==> src/rtl/uart_file_loader.sv <==
// ---------------------------------------------------------------------------
// uart_file_loader
//
// Device-side engine for the host file-transfer protocol on a byte UART.
// It sends a request code, receives a 4-byte little-endian size, then packs
// that many payload bytes little-endian into 32-bit words and writes them out
// through a valid/ready memory write port.
//
// Ports
//   clk, resetn            system clock, asynchronous active-low reset
//   start, base_addr       begin a transfer at byte address base_addr (word aligned)
//   tx_valid/tx_data/tx_ready   request byte towards the UART transmitter
//   rx_valid/rx_data/rx_ready   bytes from the UART receiver
//   mem_valid/mem_addr/mem_wdata/mem_wstrb/mem_ready   word write port
//   busy, done, error      status (done is a pulse, error is sticky)
//   file_size              size field received from the host
//
// State | Meaning
// ------+---------------------------------------------------------------
// IDLE  | waiting for start
// REQ   | presenting REQ_CHAR on tx until accepted
// SIZE  | shifting in the 4 size bytes, LSB first
// DATA  | packing payload bytes; a full or final word is held on mem_*
// DONE  | one-cycle done pulse
// ERR   | bad size; error set, no memory writes
// ---------------------------------------------------------------------------
module uart_file_loader #(
    parameter int          ADDR_W   = 32,
    parameter int          DATA_W   = 32,
    parameter int          MAX_SIZE = 2**20,
    parameter logic [7:0]  REQ_CHAR = 8'h02
) (
    input  logic                  clk,
    input  logic                  resetn,
    input  logic                  start,
    input  logic [ADDR_W-1:0]     base_addr,
    output logic                  tx_valid,
    output logic [7:0]            tx_data,
    input  logic                  tx_ready,
    input  logic                  rx_valid,
    input  logic [7:0]            rx_data,
    output logic                  rx_ready,
    output logic                  mem_valid,
    output logic [ADDR_W-1:0]     mem_addr,
    output logic [DATA_W-1:0]     mem_wdata,
    output logic [DATA_W/8-1:0]   mem_wstrb,
    input  logic                  mem_ready,
    output logic                  busy,
    output logic                  done,
    output logic                  error,
    output logic [31:0]           file_size
);

    localparam int STRB_W = DATA_W / 8;

    localparam logic [2:0] ST_IDLE = 3'd0;
    localparam logic [2:0] ST_REQ  = 3'd1;
    localparam logic [2:0] ST_SIZE = 3'd2;
    localparam logic [2:0] ST_DATA = 3'd3;
    localparam logic [2:0] ST_DONE = 3'd4;
    localparam logic [2:0] ST_ERR  = 3'd5;

    logic [2:0]        state_q,     state_d;
    logic [ADDR_W-1:0] ptr_q,       ptr_d;
    logic [31:0]       rem_q,       rem_d;
    logic [31:0]       size_q,      size_d;
    logic [1:0]        size_cnt_q,  size_cnt_d;
    logic [1:0]        lane_q,      lane_d;
    logic [DATA_W-1:0] wdata_q,     wdata_d;
    logic [STRB_W-1:0] wstrb_q,     wstrb_d;
    logic              mem_valid_q, mem_valid_d;
    logic              busy_q,      busy_d;
    logic              done_q,      done_d;
    logic              error_q,     error_d;

    logic [31:0]       full_size;

    // rx is only offered while a byte can actually be absorbed; in DATA the
    // pack buffer must be free, which keeps rx_ready and mem_valid exclusive.
    assign rx_ready  = (state_q == ST_SIZE) ||
                       ((state_q == ST_DATA) && !mem_valid_q && (rem_q != 32'd0));
    assign tx_valid  = (state_q == ST_REQ);
    assign tx_data   = (state_q == ST_REQ) ? REQ_CHAR : 8'h00;
    assign mem_valid = mem_valid_q;
    assign mem_addr  = ptr_q;
    assign mem_wdata = wdata_q;
    assign mem_wstrb = wstrb_q;
    assign busy      = busy_q;
    assign done      = done_q;
    assign error     = error_q;
    assign file_size = size_q;

    always_comb begin
        state_d     = state_q;
        ptr_d       = ptr_q;
        rem_d       = rem_q;
        size_d      = size_q;
        size_cnt_d  = size_cnt_q;
        lane_d      = lane_q;
        wdata_d     = wdata_q;
        wstrb_d     = wstrb_q;
        mem_valid_d = mem_valid_q;
        busy_d      = busy_q;
        done_d      = 1'b0;
        error_d     = error_q;
        full_size   = {rx_data, size_q[23:0]};

        case (state_q)
            ST_IDLE: begin
                if (start) begin
                    state_d     = ST_REQ;
                    busy_d      = 1'b1;
                    error_d     = 1'b0;
                    ptr_d       = base_addr & ~ADDR_W'(3);
                    rem_d       = 32'd0;
                    size_d      = 32'd0;
                    size_cnt_d  = 2'd0;
                    lane_d      = 2'd0;
                    wdata_d     = '0;
                    wstrb_d     = '0;
                    mem_valid_d = 1'b0;
                end
            end

            ST_REQ: begin
                if (tx_ready) begin
                    state_d = ST_SIZE;
                end
            end

            ST_SIZE: begin
                if (rx_valid) begin
                    size_d[8*size_cnt_q +: 8] = rx_data;
                    size_cnt_d = size_cnt_q + 2'd1;
                    if (size_cnt_q == 2'd3) begin
                        if ((full_size == 32'd0) || (full_size > 32'(MAX_SIZE))) begin
                            state_d = ST_ERR;
                            busy_d  = 1'b0;
                            error_d = 1'b1;
                        end else begin
                            state_d = ST_DATA;
                            rem_d   = full_size;
                        end
                    end
                end
            end

            ST_DATA: begin
                if (mem_valid_q) begin
                    if (mem_ready) begin
                        mem_valid_d = 1'b0;
                        ptr_d       = ptr_q + ADDR_W'(4);
                        lane_d      = 2'd0;
                        wdata_d     = '0;
                        wstrb_d     = '0;
                        if (rem_q == 32'd0) begin
                            state_d = ST_DONE;
                            busy_d  = 1'b0;
                            done_d  = 1'b1;
                        end
                    end
                end else if (rx_valid && (rem_q != 32'd0)) begin
                    wdata_d[8*lane_q +: 8] = rx_data;
                    wstrb_d[lane_q]        = 1'b1;
                    lane_d                 = lane_q + 2'd1;
                    rem_d                  = rem_q - 32'd1;
                    // word complete or last byte of the file: present it next cycle
                    if ((lane_q == 2'd3) || (rem_q == 32'd1)) begin
                        mem_valid_d = 1'b1;
                    end
                end
            end

            ST_DONE: state_d = ST_IDLE;
            ST_ERR:  state_d = ST_IDLE;
            default: state_d = ST_IDLE;
        endcase
    end

    always_ff @(posedge clk or negedge resetn) begin
        if (!resetn) begin
            state_q     <= ST_IDLE;
            ptr_q       <= '0;
            rem_q       <= 32'd0;
            size_q      <= 32'd0;
            size_cnt_q  <= 2'd0;
            lane_q      <= 2'd0;
            wdata_q     <= '0;
            wstrb_q     <= '0;
            mem_valid_q <= 1'b0;
            busy_q      <= 1'b0;
            done_q      <= 1'b0;
            error_q     <= 1'b0;
        end else begin
            state_q     <= state_d;
            ptr_q       <= ptr_d;
            rem_q       <= rem_d;
            size_q      <= size_d;
            size_cnt_q  <= size_cnt_d;
            lane_q      <= lane_d;
            wdata_q     <= wdata_d;
            wstrb_q     <= wstrb_d;
            mem_valid_q <= mem_valid_d;
            busy_q      <= busy_d;
            done_q      <= done_d;
            error_q     <= error_d;
        end
    end

endmodule
==> config.mk <==
export PLATFORM = asap7
export DESIGN_NAME = uart_file_loader
export DESIGN_NICKNAME = d
export VERILOG_FILES = /design/src/rtl/uart_file_loader.sv
export SDC_FILE = /design/constraint.sdc
export NUM_CORES = 1
export LEC_CHECK = 0
export BUFFER_PORTS_ARGS = -buffer_cell BUFx4_ASAP7_75t_R
export CAP_MARGIN = 20
export CELL_PAD_IN_SITES_DETAIL_PLACEMENT = 1
export CELL_PAD_IN_SITES_GLOBAL_PLACEMENT = 1
export CORE_MARGIN = 1.2
export CORE_UTILIZATION = 50
export CORNER = TC
export CTS_BUF_LIST = BUFx8_ASAP7_75t_R
export CTS_CLUSTER_DIAMETER = 30
export DETAILED_ROUTE_END_ITERATION = 16
export HOLD_SLACK_MARGIN = 10.0
export PLACE_DENSITY = 0.93
export SLEW_MARGIN = 25
export SYNTH_ARGS = -nofsm -noshare
export SYNTH_HDL_FRONTEND = slang
export SYNTH_SLANG_ARGS = --single-unit
==> constraint.sdc <==
# times in ps, capacitances in fF
create_clock -name clk -period 510 [get_ports clk]
set_input_delay 51 -clock clk [delete_from_list [all_inputs] [get_ports clk]]
set_output_delay 51 -clock clk [all_outputs]
set_load 0.5 [all_outputs]
; Word-level counts from Yosys, hierarchy flattened
; Index checks and enable logic that the tools add are counted.
[word_totals]
output_inout_bits = 114
input_bits = 46
ff_bits = 143
word_cells = 133
[classes]
add_sub_neg = 6
magnitude_cmp = 3
reduce_logical = 23
n_eq_ne = 19
n_bitwise = 1
n_shift = 4
muxes = 65
[ops]
columns = cell, count
row1 = 32-bit 2-to-1 mux, 13
row2 = 32-bit one-hot mux with 2 select lines, 3
row3 = 32-bit one-hot mux with 3 select lines, 1
row4 = 5-bit negator with 34-bit output, 2
row5 = "8-bit by 34-bit variable shift with 32-bit output, first input constant", 2
row6 = 8-bit by 34-bit indexed part select with 32-bit output, 2
row7 = 32-bit bitwise mux, 2
row8 = 32-bit zero test, 2
row9 = "32-bit by 3-bit adder with 32-bit output, second input constant", 1
row10 = "32-bit by 1-bit == test with 1-bit output, second input constant", 1
row11 = "32-bit by 21-bit > comparator with 1-bit output, second input constant", 1
row12 = 32-bit nonzero test, 1
row13 = "32-bit by 1-bit subtractor with 32-bit output, second input constant", 1
row14 = 3-bit 2-to-1 mux, 8
row15 = 1-bit 2-to-1 mux, 20
row16 = 4-bit 2-to-1 mux, 4
row17 = 7-bit AND reduction, 2
row18 = 2-bit 2-to-1 mux, 6
row19 = "2-bit != test, second input constant", 6
row20 = 3-bit one-hot mux with 4 select lines, 1
row21 = "2-bit by 1-bit != test with 1-bit output, second input constant", 5
row22 = 2-bit one-hot mux with 2 select lines, 2
row23 = 4-bit one-hot mux with 2 select lines, 1
row24 = 4-bit AND reduction, 2
row25 = other kinds (22), 32

; Logic depth before layout (Yosys ltp)
; Gate-level depths: netlist (run 1).
[logic_depth]
ltp_word = 8
ltp_mapped = 9
mapped_depth_nobuf = 6

; Least setup slack after synthesis (run 1)
; OpenSTA, ideal clock, no wires.
[synth_timing]
kind = register -> register
startpoint = register ptr_q[5] (netlist: mem_addr[5])
endpoint = register ptr_q[24] (netlist: mem_addr[24])
path_buffers = 2
t_required_ps = 484.8
stages_incl_launch_ff = 9
setup_ps = 25.2
slack_ps = 149.8
period_less_slack_ps = 360.2
arrival_ps = 335.0
path_cell_list = DFFASRHQNx1 > OR5x1 > OR3x1 > BUFx6f > OR4x2 > BUFx6f > OR4x1 > AND3x1 > AOI21x1
[synth_between]
elab_chain_cells = 4
[synth_lines]
columns = element, line_no
row1 = start: declaration, 64  ; logic [ADDR_W-1:0] ptr_q, ptr_d;
row2 = start signal: assignment, 196  ; ptr_q <= ptr_d;
row3 = 32-bit by 3-bit adder with 32-bit output, 152  ; ptr_d = ptr_q + ADDR_W'(4);
row4 = 32-bit 2-to-1 mux, 150  ; if (mem_ready) begin
row5 = 32-bit 2-to-1 mux, 149  ; if (mem_valid_q) begin
row6 = 32-bit one-hot mux with 2 select lines, 108  ; case (state_q)
; Every way passes these cells. The select of a mux whose other input is x is not followed.
; A chain may end at the register's enable or synchronous reset.

; Final worst setup path (run 1)
[layout_timing]
startpoint = register rem_q[10]
endpoint = output rx_ready
[layout_between]
elab_chain_cells = 3
[layout_lines]
columns = element, line_no
row1 = start: declaration, 65  ; logic [31:0] rem_q, rem_d;
row2 = start signal: assignment, 197  ; rem_q <= rem_d;
row3 = 32-bit nonzero test, 81  ; ((state_q == ST_DATA) && !mem_valid_q && (rem_q != 32'd0));
row4 = 1-bit logical AND, 81
row5 = 1-bit logical OR, 80  ; assign rx_ready = (state_q == ST_SIZE) ||
row6 = end: declaration, 42  ; output logic rx_ready,
; Every way passes these cells.

==> results of run 1 <==
[worst min-delay path: cells and delay by family]
kind | cells | cell delay, ps
AO/OA/AOI/OAI | 2 | 21
buffers and inverters | 1 | 22
[final cells by class]
class | instances | area [um2] | share of cell area [%]
Sequential cell | 141 | 53.5 | 37.1
Multi-Input combinational cell | 500 | 52.6 | 36.6
Timing Repair Buffer | 162 | 17.4 | 12.1
Tie cell | 150 | 6.56 | 4.56
Inverter | 127 | 5.55 | 3.86
Tap cell | 112 | 3.27 | 2.27
Clock buffer | 18 | 3.15 | 2.19
Clock inverter | 14 | 1.98 | 1.38
[report_power, final]
group	switching, mW	total [mW]	internal (mW)
clock	0.144	0.279	0.135
combinational	0.556	1.04	0.485
sequential	0.135	0.580	0.445
[path summary, 6_finish.rpt]
path | startpoint | end | slack, ps | cells after the start
setup reg to reg | rem_q[10] | rem_q[4] | 91 | 7
min in group asynchronous | resetn | mem_wdata[26] | 19 | 3
hold reg to reg | rem_q[12] | rem_q[12] | 58 | 1
setup / recovery | rem_q[10] | rx_ready | 38 | 6
max in group asynchronous | resetn | file_size[20] | 367 | 5
hold / removal | base_addr[16] | mem_addr[16] | 15 | 3
[registers in the layout (all words and copies together) (netlist names)]
signal,flops
file_size,32
mem_wdata,32
rem_q,32
mem_addr,30
mem_wstrb,4
state_q,3
lane_q,2
size_cnt_q,2
busy,1
done,1
error,1
mem_valid,1
[cell families after synthesis]
| group | after synthesis | share of synthesized area [%] |
|---|---|---|
| xor+xnor | 2 | 0.275 |
| other cells | 2 | 0.0750 |
| flops | 141 | 45.8 |
| buf+inv | 192 | 9.01 |
| compound gates | 280 | 27.3 |
| simple gates | 218 | 17.6 |
[per-layer routing]
layer / routed length [um] / vias up
M4: 364 / 109
M6: 0 / 2
M7: 0 / -
M3: 1610 / 764
M2: 1060 / 5445
M5: 89 / 2
M1: - / 3380
[cell usage in the layout (no fill, tap or decap), types with 6 or more instances in the layout]
cell type / instances
BUFx4: 148
DFFASRHQNx1: 141
TIEHIx1: 141
INVx1: 128
AND3x1: 82
AO21x1: 78
AO32x1: 45
OAI22x1: 31
OA21x2: 30
OR3x1: 29
AOI21x1: 27
AND4x1: 23
AOI22x1: 22
OAI21x1: 22
OR2x2: 18
BUFx8: 18
OA211x2: 17
NAND2x1: 14
OR4x1: 12
AND2x2: 11
NOR2x1: 10
TIELOx1: 9
OR5x1: 7
BUFx3: 6
[stage by stage]
step / std cells / util [%]
6_report: 1224 / 62.5
4_1_cts: 1220 / 62.1
5_1_grt: 1224 / 62.5
3_5_place_dp: 1188 / 59.8
2_1_floorplan: 983 / -
3_3_place_gp: 1188 / 59.8
[what timing repair did]
action                                 4_1_cts  5_1_grt
endpoints found under the hold margin        0        9
setup endpoints to repair                    0        0
hold buffers                                 0        2
==> summary.txt, run 1 <==
STA
  • Setup TNS: 0 ps
  • Final worst path period share: 92.5%
  • Slew headroom: 41.7%
  • Final setup violation count: 0
  • FMAX: 2120 MHz
  • Fin. Hold Viols: 0
  • RSZ-0062 raised after global routing: false
  • Worst-margin pin slew: 187 ps
  • WHS: 14.6 ps
  • Clock skew: 6.19 ps
  • Final WS setup: 38.3 ps
  • Fin. max-slew vios: 0
  • Final min period: 472 ps

Status
  • Status: completed

Clocking
  • CTS H-Tree Depth: 4
  • Root Buffer: BUFx8
  • Worst-Skew Late Latency: 65 ps
  • Setup Buffers After CTS: 0
  • Cts bufs inserted: 17
  • Clock slew at reported path FFs: 19 ps
  • TritonCTS clock tree: done
  • CTS Buffer Depth: 2
  • PostCTS Resize Cnt: 0
  • # clock sinks: 141

Synth
  • Most common library cells after synthesis: DFFASRHQNx1 (141), INVx1 (127), AND3x1 (82)
  • FF+latch count, synth: 141
  • Leading post-synthesis cells by cell area: DFFASRHQNx1 (46%), AND3x1 (6.1%), AO21x1 (5.8%)
  • Yosys warnings: 1
  • Sequential area share after synthesis: 45.8%
  • Area of the mapped netlist: 117 um2
  • Syn_area_per_cell: 0.140 um2
  • Most common cell in the netlist: DFFASRHQNx1
  • Cell accounting for the most synthesized area: DFFASRHQNx1
  • Yosys top cell area share: 45.8%
  • Syn Inst Count: 835
  • Post-synth cell types: 36
  • Main synth FF type: DFFASRHQNx1
  • Async set-or-reset flop fraction in the synthesized netlist: 100%

Cells and area
  • Nets@finish: 1145
  • Fraction of layout cells with a size suffix above 1: 25.2%
  • Antenna cell count: 0
  • Layout area overhead: 23.4%
  • Fin area: 144 um2
  • Filler cells: 1748

Pwr
  • Pwr Density: 13200 nW/um2
  • Max VDD drop: 4.80 mV
  • Leakage: 108 nW
  • Total power: 1.90 mW

Run
  • Max Cap Viol: 0

Global routing
  • Grt M2 use: 27.6%
  • Total track usage: 11.8%
  • Largest net degree at the start of global routing: 96
  • GR Overflow Total: 0
  • GRT Max-Usage Layer: M2
  • First-pass GRT wire length: 4870 um
  • GR Util M3: 24.3%
  • Vias in the first global route: 8907
  • M4 Resource Use GR: 2.85%

Floorplanning
  • Num ports: 160
  • Full die area: 312 um2
  • Cell row count: 56
  • Die X: 17.7 um
  • Initial cell density of the core: 50.7%
  • Core area: 230 um2
  • Die Y-Extent: 17.7 um

Setup path
  • Crit path arrival time: 421 ps
  • WP data required: 459 ps
  • Critical path capture point type: primary output
  • Crit path buf inv count: 1
  • CP delay by family, top: simple AND/OR/NAND/NOR gates
  • CP Class: register to primary output
  • CP cell instances: AND5x1 > AND4x1 > AND2x2 > NAND2x1 > AO32x1 > BUFx4
  • Critical Path Start Type: register
  • Worst-path maximum fanout: 12
  • Peak per-stage delay on the critical path: 78 ps
  • Slowest-stage cell, CP: DFFASRHQNx1

Placement
  • IO Port Bufs: 148
  • Pre-CTS WS: 104 ps
  • Placed cell areas: 138 um2
  • DP Wirelength: 2190 um
  • Gpl congestion: 0.558

Detailed routing
  • DRT antenna net count: 0
  • Drt wl/cell: 2.55 um
  • Initial DRC Count: 268
  • Residual DRC: 0
  • DR pass1 iterations: 4
  • Total Wirelength: 3130 um
  • DR vias: 9702
  • Via-to-Cell Ratio: 7.93

Hold path
  • Worst min path class: primary input to register
(Power assumes the default switching activity.)
==> run 2, diff against run 1 <==
--- a/config.mk
+++ b/config.mk
@@ -7,16 +7,16 @@
 export LEC_CHECK = 0
 export BUFFER_PORTS_ARGS = -buffer_cell BUFx4_ASAP7_75t_R
 export CAP_MARGIN = 20
-export CELL_PAD_IN_SITES_DETAIL_PLACEMENT = 1
-export CELL_PAD_IN_SITES_GLOBAL_PLACEMENT = 1
+export CELL_PAD_IN_SITES_DETAIL_PLACEMENT = 2
+export CELL_PAD_IN_SITES_GLOBAL_PLACEMENT = 2
 export CORE_MARGIN = 1.2
-export CORE_UTILIZATION = 50
+export CORE_UTILIZATION = 41
 export CORNER = TC
 export CTS_BUF_LIST = BUFx8_ASAP7_75t_R
 export CTS_CLUSTER_DIAMETER = 30
 export DETAILED_ROUTE_END_ITERATION = 16
 export HOLD_SLACK_MARGIN = 10.0
-export PLACE_DENSITY = 0.93
+export PLACE_DENSITY = 0.92
 export SLEW_MARGIN = 25
 export SYNTH_ARGS = -nofsm -noshare
 export SYNTH_HDL_FRONTEND = slang
==> run 2 against run 1 <==
Net effect:
- critical path depth unchanged
- clock skew increased by 3.2 ps
- design area increased by 0.55%
- wire length increased by 9.8%
- die area increased by 19%
- setup slack got worse by 7.4 ps
- critical path type unchanged
- largest cell class unchanged
==> summary.txt, run 2 (synthesis gave the netlist of run 1 again) <==
Setup path
  • Slowest-stage cell, CP: DFFASRHQNx1
  • WP data required: 459 ps
  • Critical Path Start Type: register
  • Worst-path maximum fanout: 12
  • CP Class: register to primary output
  • Crit path arrival time: 428 ps
  • CP cell instances: AND5x1 > AND4x1 > AND2x2 > NAND2x1 > AO32x1 > BUFx4
  • Critical path capture point type: primary output
  • Peak per-stage delay on the critical path: 79 ps

Detailed routing
  • Initial DRC Count: 337
  • Drt wl/cell: 2.78 um
  • DR vias: 9810
  • Residual DRC: 0
  • DR pass1 iterations: 4
  • Via-to-Cell Ratio: 7.94
  • Total Wirelength: 3430 um
  • DRT antenna net count: 0

STA
  • FMAX: 2090 MHz
  • Final setup violation count: 0
  • RSZ-0062 raised after global routing: false
  • Fin. Hold Viols: 0
  • Final worst path period share: 94.0%
  • Fin. max-slew vios: 0
  • Setup TNS: 0 ps
  • Final WS setup: 30.8 ps
  • Clock skew: 9.41 ps
  • Worst-margin pin slew: 174 ps
  • Slew headroom: 45.8%
  • Final min period: 479 ps

Clocking
  • Cts bufs inserted: 17
  • Setup Buffers After CTS: 0
  • # clock sinks: 141
  • Clock slew at reported path FFs: 21 ps
  • CTS H-Tree Depth: 4
  • Root Buffer: BUFx8
  • TritonCTS clock tree: done
  • Worst-Skew Late Latency: 69 ps
  • CTS Buffer Depth: 2

Cells and area
  • Fraction of layout cells with a size suffix above 1: 25.3%
  • Layout area overhead: 24.0%
  • Filler cells: 1878
  • Antenna cell count: 0
  • Most frequent cells in the layout: BUFx4 (148), DFFASRHQNx1 (141), TIEHIx1 (141)
  • Fin area: 145 um2
  • Commonest non-fill, non-tap cell in the layout: BUFx4
  • Sequential Area: 53.5 um2
  • Area of the multi-input gates: 52.6 um2
  • Nets@finish: 1147

Global routing
  • Vias in the first global route: 9196
  • GR Overflow Total: 0
  • Largest net degree at the start of global routing: 81
  • Total track usage: 11.1%
  • First-pass GRT wire length: 5220 um

Placement
  • Placed cell areas: 139 um2
  • Pre-CTS WS: 80.5 ps
  • IO Port Bufs: 148
  • Gpl congestion: 0.546
  • DP Wirelength: 2390 um

Status
  • Status: completed

Hold path
  • Worst min path class: primary input to async pin

Pwr
  • Max VDD drop: 4.77 mV
  • Leakage: 108 nW
  • Pwr Density: 13300 nW/um2

Floorplanning
  • Initial cell density of the core: 42.2%
  • Cell row count: 61
  • Full die area: 371 um2
  • Core area: 277 um2
  • Num ports: 160
  • Die Y-Extent: 19.3 um
  • Die X: 19.3 um

Run
  • Max Cap Viol: 0
==> run 2: cell type report <==
class | count | share of cell area (%)
flip-flops and latches | 141 | 36.9
multi-input cells | 500 | 36.4
inverters | 127 | 3.84
repair buffers | 164 | 12.0
well taps | 122 | 2.46
clock buffers | 17 | 2.06
tie cells | 150 | 4.53
clock inverters | 15 | 1.82
==> run 2: critical path: cells and delay by family (launching register included) <==
family / cells / cell delay [ps]
AOI/OAI and AO/OA: 1 / 40
buffers and inverters: 1 / 29
DFF: 1 / 79
and+or+nand+nor: 4 / 208
==> run 2: power by group <==
group,switching (mW),internal (mW)
registers,0.133,0.444
logic,0.571,0.490
clock network,0.156,0.132
total,0.861,1.07
==> run 2: final timing paths <==
| kind | start | to | slack, ps | cells past startpoint |
|---|---|---|---|---|
| worst min-delay path | resetn | mem_wdata[5] | 12 | 2 |
| min in group clk | base_addr[6] | mem_addr[6] | 14 | 3 |
| worst max-delay path | rem_q[10] | rx_ready | 31 | 6 |
| worst max register to register | rem_q[10] | rem_q[31] | 61 | 7 |
| worst min register to register | rem_q[12] | rem_q[12] | 57 | 1 |
| max in group asynchronous | resetn | rem_q[17] | 380 | 3 |
==> run 2: routing by layer <==
layer,track usage [%],up-vias,routed length [um]
M1,-,3384,-
M2,25.3,5670,1260
M3,23.5,649,1750
M4,2.59,107,320
M5,2.70,0,113
M6,0,0,0
M7,0,-,0
==> run 2: timing repair <==
item | in CTS | in global routing
gates resized for setup | 0 | 0
endpoints found under the hold margin | 0 | 36
hold buffers | 0 | 1
==> run 2: stage by stage <==
step / total power, mW / cells / hold WS, ps / util [%]
after floorplan: 1.35 / 983 / 29.8 / -
after global placement: 1.61 / 1202 / 57.2 / 50.1
after detailed placement: 1.63 / 1202 / 57.2 / 50.1
after CTS: 1.93 / 1234 / 11.8 / 52.1
after global routing: 1.99 / 1236 / 11.0 / 52.3
final: 1.93 / 1236 / 11.6 / 52.3
==> run 3, diff against run 2 <==
--- a/config.mk
+++ b/config.mk
@@ -5,7 +5,7 @@
 export SDC_FILE = /design/constraint.sdc
 export NUM_CORES = 1
 export LEC_CHECK = 0
-export BUFFER_PORTS_ARGS = -buffer_cell BUFx4_ASAP7_75t_R
+export BUFFER_PORTS_ARGS = -buffer_cell BUFx2_ASAP7_75t_R
 export CAP_MARGIN = 20
 export CELL_PAD_IN_SITES_DETAIL_PLACEMENT = 2
 export CELL_PAD_IN_SITES_GLOBAL_PLACEMENT = 2
==> run 3 against run 2 <==
Net effect:
- clock-buffer cell count unchanged
- final cell count rose by 1.1%
- die area is the same
- sequential share of layout area grew 1.1 points
- critical path type unchanged
==> summary.txt, run 3 (synthesis gave the netlist of run 1 again) <==
Status
  • Status: completed

Cells and area
  • Antenna cell count: 0
  • Fraction of layout cells with a size suffix above 1: 26.3%
  • Nets@finish: 1160
  • Most frequent cells in the layout: BUFx2 (163), DFFASRHQNx1 (141), TIEHIx1 (141)
  • Commonest non-fill, non-tap cell in the layout: BUFx2
  • Post-Layout Cell Count: 1249
  • Final core occ: 50.8%
  • Fin area: 140 um2
  • Layout area overhead: 20.4%

Setup path
  • Reg2reg path depth: 7
  • Peak per-stage delay on the critical path: 79 ps
  • Crit path arrival time: 421 ps
  • Critical Path Start Type: register
  • Slowest-stage cell, CP: DFFASRHQNx1
  • CP Class: register to primary output
  • Critical path capture point type: primary output
  • WP data required: 459 ps
  • Worst-path maximum fanout: 12
  • CP cell instances: AND5x1 > AND4x1 > AND2x2 > NAND2x1 > AO32x1 > BUFx2

STA
  • Slew headroom: 45.3%
  • Final setup violation count: 0
  • Fin. max-slew vios: 0
  • Clock skew: 9.01 ps
  • Setup TNS: 0 ps
  • WHS: 17.0 ps
  • Worst-margin pin slew: 175 ps
  • Final WS setup: 38.4 ps
  • Final min period: 472 ps
  • RSZ-0062 raised after global routing: false
  • FMAX: 2120 MHz
  • Final worst path period share: 92.5%
  • Fin. Hold Viols: 0

Global routing
  • Vias in the first global route: 9188
  • Total track usage: 10.9%
  • First-pass GRT wire length: 5130 um
  • Largest net degree at the start of global routing: 83
  • GR Overflow Total: 0

Clocking
  • CTS Buffer Depth: 2
  • TritonCTS clock tree: done
  • Root Buffer: BUFx8
  • # clock sinks: 141
  • Clock slew at reported path FFs: 20 ps
  • Setup Buffers After CTS: 0
  • Worst-Skew Late Latency: 69 ps
  • Cts bufs inserted: 17
  • CTS H-Tree Depth: 4

Floorplanning
  • Core area: 277 um2
  • Die Y-Extent: 19.3 um
  • Full die area: 371 um2
  • Die X: 19.3 um
  • Cell row count: 61
  • Initial cell density of the core: 42.2%
  • Num ports: 160

Placement
  • Pre-CTS WS: 103 ps
  • Gpl congestion: 0.550
  • DP Cell Count: 1201
  • Placed cell areas: 134 um2
  • IO Port Bufs: 148
  • DP Wirelength: 2320 um

Detailed routing
  • Initial DRC Count: 235
  • Residual DRC: 0
  • Drt wl/cell: 2.70 um
  • DR pass1 iterations: 4
  • Total Wirelength: 3370 um
  • Via-to-Cell Ratio: 7.84
  • DR vias: 9796
  • DRT antenna net count: 0

Pwr
  • Max VDD drop: 3.98 mV
  • Total power: 1.86 mW
  • Leakage: 98.0 nW
  • Pwr Density: 13200 nW/um2

Run
  • Max Cap Viol: 0

Hold path
  • Worst min path class: primary input to register
  • Hold Path Depth: 3
run 3: cell types whose count changed in the layout (fill, tap and decap cells not counted), sizes merged:
cell     change
BUF         +13
CKINVDC      -2
INV          +2
run 3: worst paths after layout:
kind                            slack (ps)       endpoint       from
max in group asynchronous              351  file_size[13]     resetn
min in group asynchronous               24   mem_wdata[5]     resetn
worst max-delay path                    38       rx_ready  rem_q[10]
worst min register to register          59           busy       busy
worst max register to register          89       rem_q[8]  rem_q[10]
worst min-delay path                    17     state_q[2]   tx_ready
run 3: report_power, final:
group,switching (mW),internal [mW]
Sequential,0.137,0.444
Combinational,0.564,0.430
Clock,0.153,0.131
run 3: final cells by class:
class / count / area [um2]
clock buffer: 17 / 2.97
clock inverter: 15 / 2.22
fill: 1898 / 136
inverter: 127 / 5.55
multi-input combinational: 500 / 52.6
sequential: 141 / 53.5
tap: 122 / 3.56
tie: 150 / 6.56
timing repair buffer: 177 / 13.5
run 3: timing repair:
action                                 4_1_cts  5_1_grt
endpoints found under the hold margin       13       11
hold buffers                                13        3
setup endpoints to repair                    0        0
resized for setup                            0        0
run 3: layer usage:
| layer | routed length, um | global-route usage [%] | up-vias |
|---|---|---|---|
| M7 | 0 | 0 | - |
| M6 | 0 | 0 | 0 |
| M3 | 1720 | 23.0 | 674 |
| M4 | 335 | 3.08 | 101 |
| M5 | 96 | 2.36 | 0 |
| M2 | 1220 | 24.7 | 5611 |
| M1 | - | - | 3410 |
run 3: worst max-delay path, delay by kind of cell, from the launching register on:
family                 cells  cell delay, ps
and+or+nand+nor            4             208
AOI/OAI and AO/OA          1              39
buffers and inverters      1              22
DFF                        1              79
